### src/rtl/tc_period_meter.sv
// tc_period_meter
// Measures the number of c cycles between consecutive rising edges of the
// upstream terminal-count level and hands each period to a downstream stage
// over a valid/ready report interface.
//
// Build option: define TC_SYNC_EN to pass tc through a 2-flop synchronizer
// before edge detection (upstream counter in another clock domain). This adds
// two cycles of edge-to-report latency.
//
// Ports:
//   c           clock, all state changes on the rising edge
//   start       synchronous active-high reset
//   tc          terminal-count level from the upstream counter
//   enable      1 = measure, 0 = return to IDLE
//   rpt_ready   consumer accepts the report when rpt_valid & rpt_ready
//   rpt_valid   report holding register is full
//   rpt_period  measured period in cycles, stable while rpt_valid = 1
//   rpt_sat     reported period saturated at all-ones
//   overrun     sticky, a measurement was dropped because the report was full
//   busy        FSM is not in IDLE
//
// state  | meaning
// -------+------------------------------------------------------------
// IDLE   | not measuring, per_cnt held at 0
// ARM    | waiting for the first (reference) edge, nothing reported
// MEAS   | counting cycles since the previous edge, report on each edge

module tc_period_meter #(
    parameter int WIDTH = 8
) (
    input  logic             c,
    input  logic             start,
    input  logic             tc,
    input  logic             enable,
    input  logic             rpt_ready,
    output logic             rpt_valid,
    output logic [WIDTH-1:0] rpt_period,
    output logic             rpt_sat,
    output logic             overrun,
    output logic             busy
);

    localparam logic [1:0] S_IDLE = 2'd0;
    localparam logic [1:0] S_ARM  = 2'd1;
    localparam logic [1:0] S_MEAS = 2'd2;

    localparam logic [WIDTH-1:0] CNT_ONE = {{(WIDTH-1){1'b0}}, 1'b1};
    localparam logic [WIDTH-1:0] CNT_MAX = {WIDTH{1'b1}};

    logic             tc_s;
    logic             tc_d;
    logic             tc_rise;
    logic [1:0]       state;
    logic [1:0]       state_nxt;
    logic [WIDTH-1:0] per_cnt;
    logic             sat_bit;
    logic             meas_done;
    logic             rpt_load;
    logic             rpt_drop;

`ifdef TC_SYNC_EN
    logic [1:0] tc_sync;

    always_ff @(posedge c) begin
        if (start) begin
            tc_sync <= 2'b00;
        end else begin
            tc_sync <= {tc_sync[0], tc};
        end
    end

    assign tc_s = tc_sync[1];
`else
    assign tc_s = tc;
`endif

    // tc_d tracks tc_s in every state so a level that is already high when
    // measurement starts does not look like a fresh edge.
    always_ff @(posedge c) begin
        if (start) begin
            tc_d <= 1'b0;
        end else begin
            tc_d <= tc_s;
        end
    end

    assign tc_rise = tc_s & ~tc_d;

    always_comb begin
        state_nxt = state;
        if (!enable) begin
            state_nxt = S_IDLE;
        end else begin
            case (state)
                S_IDLE:  state_nxt = S_ARM;
                S_ARM:   state_nxt = tc_rise ? S_MEAS : S_ARM;
                S_MEAS:  state_nxt = S_MEAS;
                default: state_nxt = S_IDLE;
            endcase
        end
    end

    always_ff @(posedge c) begin
        if (start) begin
            state <= S_IDLE;
            busy  <= 1'b0;
        end else begin
            state <= state_nxt;
            busy  <= (state_nxt != S_IDLE);
        end
    end

    // Period counter: restarts at 1 on each edge so that edges at t0 and t1
    // leave exactly t1-t0 in the counter when the second edge arrives.
    always_ff @(posedge c) begin
        if (start || !enable) begin
            per_cnt <= '0;
            sat_bit <= 1'b0;
        end else begin
            case (state)
                S_ARM: begin
                    if (tc_rise) begin
                        per_cnt <= CNT_ONE;
                        sat_bit <= 1'b0;
                    end
                end
                S_MEAS: begin
                    if (tc_rise) begin
                        per_cnt <= CNT_ONE;
                        sat_bit <= 1'b0;
                    end else if (per_cnt != CNT_MAX) begin
                        per_cnt <= per_cnt + CNT_ONE;
                        if (per_cnt == CNT_MAX - CNT_ONE) begin
                            sat_bit <= 1'b1;
                        end
                    end
                end
                default: begin
                    per_cnt <= '0;
                    sat_bit <= 1'b0;
                end
            endcase
        end
    end

    assign meas_done = enable && (state == S_MEAS) && tc_rise;
    // A report being accepted in the same cycle frees the register in time.
    assign rpt_load  = meas_done && (!rpt_valid || rpt_ready);
    assign rpt_drop  = meas_done && rpt_valid && !rpt_ready;

    always_ff @(posedge c) begin
        if (start) begin
            rpt_valid  <= 1'b0;
            rpt_period <= '0;
            rpt_sat    <= 1'b0;
            overrun    <= 1'b0;
        end else begin
            if (rpt_load) begin
                rpt_valid  <= 1'b1;
                rpt_period <= per_cnt;
                rpt_sat    <= sat_bit;
            end else if (rpt_valid && rpt_ready) begin
                rpt_valid <= 1'b0;
            end
            if (rpt_drop) begin
                overrun <= 1'b1;
            end
        end
    end

endmodule
### config.mk
export PLATFORM = ihp-sg13g2
export DESIGN_NAME = tc_period_meter
export DESIGN_NICKNAME = d
export VERILOG_FILES = /design/src/rtl/tc_period_meter.sv
export SDC_FILE = /design/constraint.sdc
export NUM_CORES = 1
export LEC_CHECK = 0
export ABC_AREA = 1
export BUFFER_PORTS_ARGS = -buffer_cell sg13g2_buf_4
export CORE_AREA = 20 20 83 86
export DETAILED_ROUTE_END_ITERATION = 6
export DIE_AREA = 0 0 103 106
export GPL_TIMING_DRIVEN = 0
export PLACE_DENSITY_LB_ADDON = 0.2
export SETUP_SLACK_MARGIN = 0.1
export SLEW_MARGIN = 20
export SYNTH_ARGS = -nofsm -noshare
export SYNTH_HDL_FRONTEND = slang
export SYNTH_SLANG_ARGS = --single-unit
export TNS_END_PERCENT = 30
### constraint.sdc
create_clock -name c -period 2.13 [get_ports c]
set_input_delay 0.1065 -clock c [delete_from_list [all_inputs] [get_ports c]]
set_output_delay 0.1065 -clock c [all_outputs]
set_load 0.05 [all_outputs]
==> results.cfg, run 1 <==
[yosys]
ys_seq_elements = 24
synth_xor_xnor_area_share_pct = 0.690
synth-simple-area-share_pct = 20.9
yosysWarnings = 1
syn_area_per_cell_sq_um = 15.5
synth_seq_area_share_pct = 55.9
synth_compound_area_share_pct = 14.5
synthCells = 136
synth_comb_area_leader = simple AND/OR/NAND/NOR gates
syn_area_sq_um = 2100
synthMuxAreaShare_pct = 0
ys_types = 21

[clock_network]
cts_setup_buffers = 0
postCtsHoldBufs = 0
cts_tree = done
clk_pin_slew_ps = 60
cts_max_level = 2
clock_path_buffers = 2
cts_num_sinks = 24
cts_root_buffer = buf_2
cts_buffers = 5
clkLatencyLatePin_ps = 190
ctsResizeCount = 0

[place]
gp_congestion = 0.463
placed_area_sq_um = 2530
dp_hpwl_um = 2600
port_buffers = 16
placedCellCount = 179
pre_cts_slack_ps = 960

[route]
vias_per_cell = 5.10
wl_um = 3180
vias = 938
drc = 0
firstDrtPassIters = 6
ant_nets = 0
drt_iter0_drc = 36
post_drt_wl_per_cell_um = 17.3

[setup_path]
start_kind = flip-flop
cpPeakStageDelay_ps = 230
cp_num_buf_inv = 3
crit_path_end_kind = flip-flop
crit_path_max_fanout = 8
worstReg2RegEnd = rpt_period[6]$_SDFFE_PP0P_
reg2regPathDepth = 7
cp_cell_sequence = nand2_2 -> nor3_2 -> nand2_2 -> buf_1 -> buf_4 -> buf_1 -> a21oi_1
cp_data_arrival_time_ps = 1250
crit_required_ps = 2190
crit_type = flip-flop to flip-flop
ff2ff_setup_slack_ps = 950
crit_slowest_cell = dfrbpq_1
worst_r2r_startpoint = state[1]$_SDFF_PP0_
critPathTopFamily = buffers and inverters

[timing]
max_freq_mhz = 845
fin_skew_ps = 5.28
tightest_slew_ps = 169
fin_crit_ps = 1180
tns_ps = 0
setup_viol = 0
rsz0062_at_grt = false
hold_viol = 0
setup_ws_ps = 947
drv_slew = 0
finalCritPeriodShare_pct = 55.5
maxSlewHeadroom_pct = 93.3
drv_fanout = 0

[floorplan]
start_util_pct = 55.8
die_area_sq_um = 10900
dieWidth_um = 103
taps = 0
boundaryPins = 17
core-area_sq_um = 3770
fp.dieH_um = 106
rows = 16

[hold_path]
hold_class = input port to flip-flop
min_from = start
hold_depth = 2
min_to = rpt_valid$_SDFFE_PP0P_

[power_and_ir_drop]
p_leak_nw = 85.0
p_sw_share_pct = 13.7
p_int_mw = 0.668
p_total_mw = 0.774
p_sw_mw = 0.106
combPwrFrac_pct = 4.2
clock_power_share_pct = 16.7
powerDensity_nw_per_um2 = 300
seqPwrFrac_pct = 79.0
vdd_ir_drop_max_v = 0.00164

[global_routing]
grt_start_max_net_pins = 9
grt_pass1_vias = 975
antenna_found_initial = 0
grt_overflow = 0
grt_pass1_wl_um = 5610
grt_usage_pct = 4.71

[final_layout]
drive_above_1_share_pct = 19.0
final_cell_area_sq_um = 2580
layout_common_cells = dfrbpq_1, tiehi, a21oi_1
fillers = 195
finalNonFillerCells = 184
diodes = 0
area_growth_pct = 22.5
nets = 191

[job]
cap_violations = 0

[outcome]
status = completed
==> metal layers <==
layer | wire length (um) | up-vias | track usage [%]
Metal1 | - | 527 | -
Metal3 | 1280 | 12 | 6.32
Metal2 | 1850 | 399 | 13.7
Metal4 | 54 | 0 | 0
Metal5 | 0 | - | 0
==> worst max-delay path by stage <==
stage / start / end / slack (ps) / depth (start not counted)
floorplan: per_cnt[0]$_SDFFE_PP0P_ / per_cnt[0]$_SDFFE_PP0P_ / 1240 / 6
global placement: per_cnt[0]$_SDFFE_PP0P_ / per_cnt[0]$_SDFFE_PP0P_ / 1100 / 6
detailed placement: tc / rpt_period[6]$_SDFFE_PP0P_ / 960 / 10
CTS: state[1]$_SDFF_PP0_ / rpt_period[6]$_SDFFE_PP0P_ / 940 / 7
global route: state[1]$_SDFF_PP0_ / rpt_period[6]$_SDFFE_PP0P_ / 830 / 7
finish: state[1]$_SDFF_PP0_ / rpt_period[6]$_SDFFE_PP0P_ / 950 / 7
==> cells in the mapped netlist (all sizes together) <==
cell type,n,area [sq um]
inv,25,147
tiehi,1,7.26
a21oi,23,214
o21ai,10,90.7
dfrbpq,24,1180
nand2b,5,45.4
xor2,1,14.5
nand2,22,174
nand3,7,63.5
nor3,4,43.5
nand4,1,10.9
nor2b,2,18.1
buf,1,14.5
and2,1,9.07
nor2,9,76.2
==> cell families (layout without fill, tap and decap cells) <==
group / Yosys count / in the layout
and+or+nand+nor: 51 / 51
DFF: 24 / 24
other: 1 / 24
xor gates and xnor gates: 1 / 1
AOI/OAI and AO/OA: 33 / 33
buffers and inverters: 26 / 51
==> power groups by stage <==
stage | registers [mW] | clock network (mW) | logic (mW)
after floorplan | 0.625 | 0 | 0.0183
after global placement | 0.623 | 0 | 0.0306
after detailed placement | 0.623 | 0 | 0.0323
after CTS | 0.610 | 0.139 | 0.0325
after global routing | 0.609 | 0.155 | 0.0376
final | 0.611 | 0.129 | 0.0328
==> registers in the layout, summed over array words and instances (netlist names) <==
signal      flops
per_cnt         8
rpt_period      8
state           2
busy            1
overrun         1
rpt_sat         1
rpt_valid       1
sat_bit         1
tc_d            1
==> final cells by class <==
class / instances / area [sq um] / share of cell area (%)
Sequential cell: 24 / 1180 / 45.6
Multi-Input combinational cell: 85 / 760 / 29.5
Timing Repair Buffer: 20 / 261 / 10.1
Tie cell: 24 / 174 / 6.76
Inverter: 25 / 147 / 5.70
Clock buffer: 5 / 45.4 / 1.76
Buffer: 1 / 14.5 / 0.563
==> through the flow <==
stage	utilization, %	hold slack (ps)
floorplan	-	159
global placement	66.3	249
detailed placement	67.1	250
CTS	68.3	36.0
global route	68.3	22.9
finish	68.3	49.5
==> worst reg2reg max path, delay by kind of cell, from the launching register on <==
family | cells | stage delay (ps)
AOI/OAI and AO/OA | 1 | 100
buffers and inverters | 3 | 410
DFF | 1 | 230
and+or+nand+nor | 3 | 300
Power figures use the tool's default switching activity.
==> run 2: changes to the inputs <==
--- a/config.mk
+++ b/config.mk
@@ -5,7 +5,7 @@
 export SDC_FILE = /design/constraint.sdc
 export NUM_CORES = 1
 export LEC_CHECK = 0
-export ABC_AREA = 1
+export ABC_AREA = 0
 export BUFFER_PORTS_ARGS = -buffer_cell sg13g2_buf_4
 export CORE_AREA = 20 20 83 86
 export DETAILED_ROUTE_END_ITERATION = 6
==> constraint.sdc (replaced) <==
create_clock -name c -period 1.1 [get_ports c]
set_input_delay 0.055 -clock c [delete_from_list [all_inputs] [get_ports c]]
set_output_delay 0.055 -clock c [all_outputs]
set_load 0.05 [all_outputs]
==> run 2 against run 1 <==
  * Final area grew 6.0%
  * Synthesized cell count fell by 13%
  * Register-to-register slack lost 840 ps
==> results.cfg, run 2 <==
[setup_path]
crit_path_end_kind = flip-flop
cp_data_arrival_time_ps = 1080
worst_r2r_startpoint = state[1]$_SDFF_PP0_
start_kind = flip-flop
crit_path_max_fanout = 8
cp-startpoint = state[1]$_SDFF_PP0_
crit_type = flip-flop to flip-flop
crit_required_ps = 1180

[global_routing]
grt_overflow = 0
grt_start_max_net_pins = 9
antenna_found_initial = 0
grt_pass1_vias = 961
grt_pass1_wl_um = 5700
grt_usage_pct = 4.78

[clock_network]
cts_max_level = 2
cts_root_buffer = buf_2
cts_tree = done
clkLatencyLatePin_ps = 200
clock_path_buffers = 2
cts_buffers = 5
cts_num_sinks = 24
clk_pin_slew_ps = 70

[yosys]
synth_seq_area_share_pct = 56.3
syn_area_per_cell_sq_um = 17.6
synth_top_area_share_pct = 56.3
netlist_top_cells_area = dfrbpq_1, a21oi_1, mux2_1, nor2b_1, nand2_1
yosysWarnings = 1
ys_top_cells_by_count = dfrbpq_1, a21oi_1, nor2b_1, nand2_1
syn_area_sq_um = 2090
yosysTopAreaCell = dfrbpq_1
ys_seq_elements = 24
synthCells = 119
yosysMostFrequentCell = dfrbpq_1
ys_types = 22
synth_top_flop_cell = dfrbpq_1

[timing]
maxSlewHeadroom_pct = 92.0
rsz0062_at_grt = true
max_freq_mhz = 1000
fin_crit_ps = 998
setup_viol = 0
drv_fanout = 0
finalCritPeriodShare_pct = 90.7
hold_ws_ps = 47.8
hold_viol = 0
drv_slew = 0
tightest_slew_ps = 201
fin_skew_ps = 1.31
tns_ps = 0

[final_layout]
diodes = 0
top_regs = per_cnt (8), rpt_period (8), state (2)
final_cell_area_sq_um = 2730
nets = 183
fin_util_pct = 72.4
fillers = 173
multiInputGateArea_sq_um = 882
drive_above_1_share_pct = 19.1
ff_latch_area_sq_um = 1180
area_growth_pct = 30.7
layout_commonest_cell = tiehi
layout_common_cells = tiehi, dfrbpq_1, buf_4

[place]
gp_congestion = 0.463
placed_area_sq_um = 2510
dp_hpwl_um = 2610
port_buffers = 16

[job]
cap_violations = 0

[floorplan]
rows = 16
fp.dieH_um = 106
core-area_sq_um = 3770
die_area_sq_um = 10900
dieWidth_um = 103
taps = 0
boundaryPins = 17
start_util_pct = 55.4

[route]
firstDrtPassIters = 4
post_drt_wl_per_cell_um = 19.7
wl_metal4_um = 139
vias = 982
wl_um = 3510
vias_per_cell = 5.52
drc = 0
drt_iter0_drc = 113
dr.max_layer_used = Metal4
wl_metal3_um = 1410
drt-metal2-wl_um = 1960
ant_nets = 0

[hold_path]
min_from = enable
hold_class = input port to flip-flop

[power_and_ir_drop]
p_leak_nw = 80.6
powerDensity_nw_per_um2 = 564
vdd_ir_drop_max_v = 0.00519

[outcome]
status = completed
run 2: logic make-up after synthesis:
logic type,Yosys count,synth area share [%]
mux,6,5.21
compound gates,23,10.1
other cells,1,0.347
buf+inv,7,2.43
flops,24,56.3
simple gates,58,25.7
run 2: through the flow:
step | std cells | worst slack, ps | total power, mW
after CTS | 174 | 84.2 | 1.54
final | 178 | 102 | 1.54
after detailed placement | 160 | -168 | 1.26
after floorplan | 142 | 110 | 1.24
after global routing | 178 | 24.8 | 1.58
after global placement | 158 | 20.5 | 1.26
run 2: path summary, 6_finish.rpt:
kind                                endpoint  slack [ps]  depth (start not counted)
setup / recovery  rpt_period[4]$_SDFFE_PP0P_         100                          6
setup reg to reg  rpt_period[4]$_SDFFE_PP0P_         100                          6
hold / removal        rpt_valid$_SDFFE_PP0P_          50                          3
hold reg to reg   rpt_period[0]$_SDFFE_PP0P_         310                          2
run 2: timing repair:
| action | in CTS | in global routing |
|---|---|---|
| hold buffers | 1 | 1 |
| setup buffers | 6 | 3 |
| endpoints found under the hold margin | 2 | 1 |
| setup endpoints to repair | 13 | 13 |
| gates resized for setup | 6 | 5 |
| pin swaps | 1 | 1 |
run 2: power by group:
group	switching, mW	internal, mW
sequential	0.00435	1.18
clock	0.176	0.111
combinational	0.0417	0.0306
total	0.222	1.32
run 2: critical path: stages (launching register included):
cell      delay (ps)
dfrbpq_2         200
nor2b_2          120
nand4_1          130
buf_4            120
buf_16            80
mux2_1           130
nor2b_2          100
run 2: area by class of cell:
type	count	area share, %
Multi-Input combinational cell	87	32.3
Sequential cell	24	43.2
Inverter	4	0.797
Clock buffer	7	2.19
Tie cell	24	6.37
Timing Repair Buffer	29	14.0
Buffer	3	1.13
run 2: layer usage:
metal	GRT usage (%)	vias to the layer above
Metal1	-	530
Metal5	0	-
Metal4	0	0
Metal2	13.7	424
Metal3	6.48	28
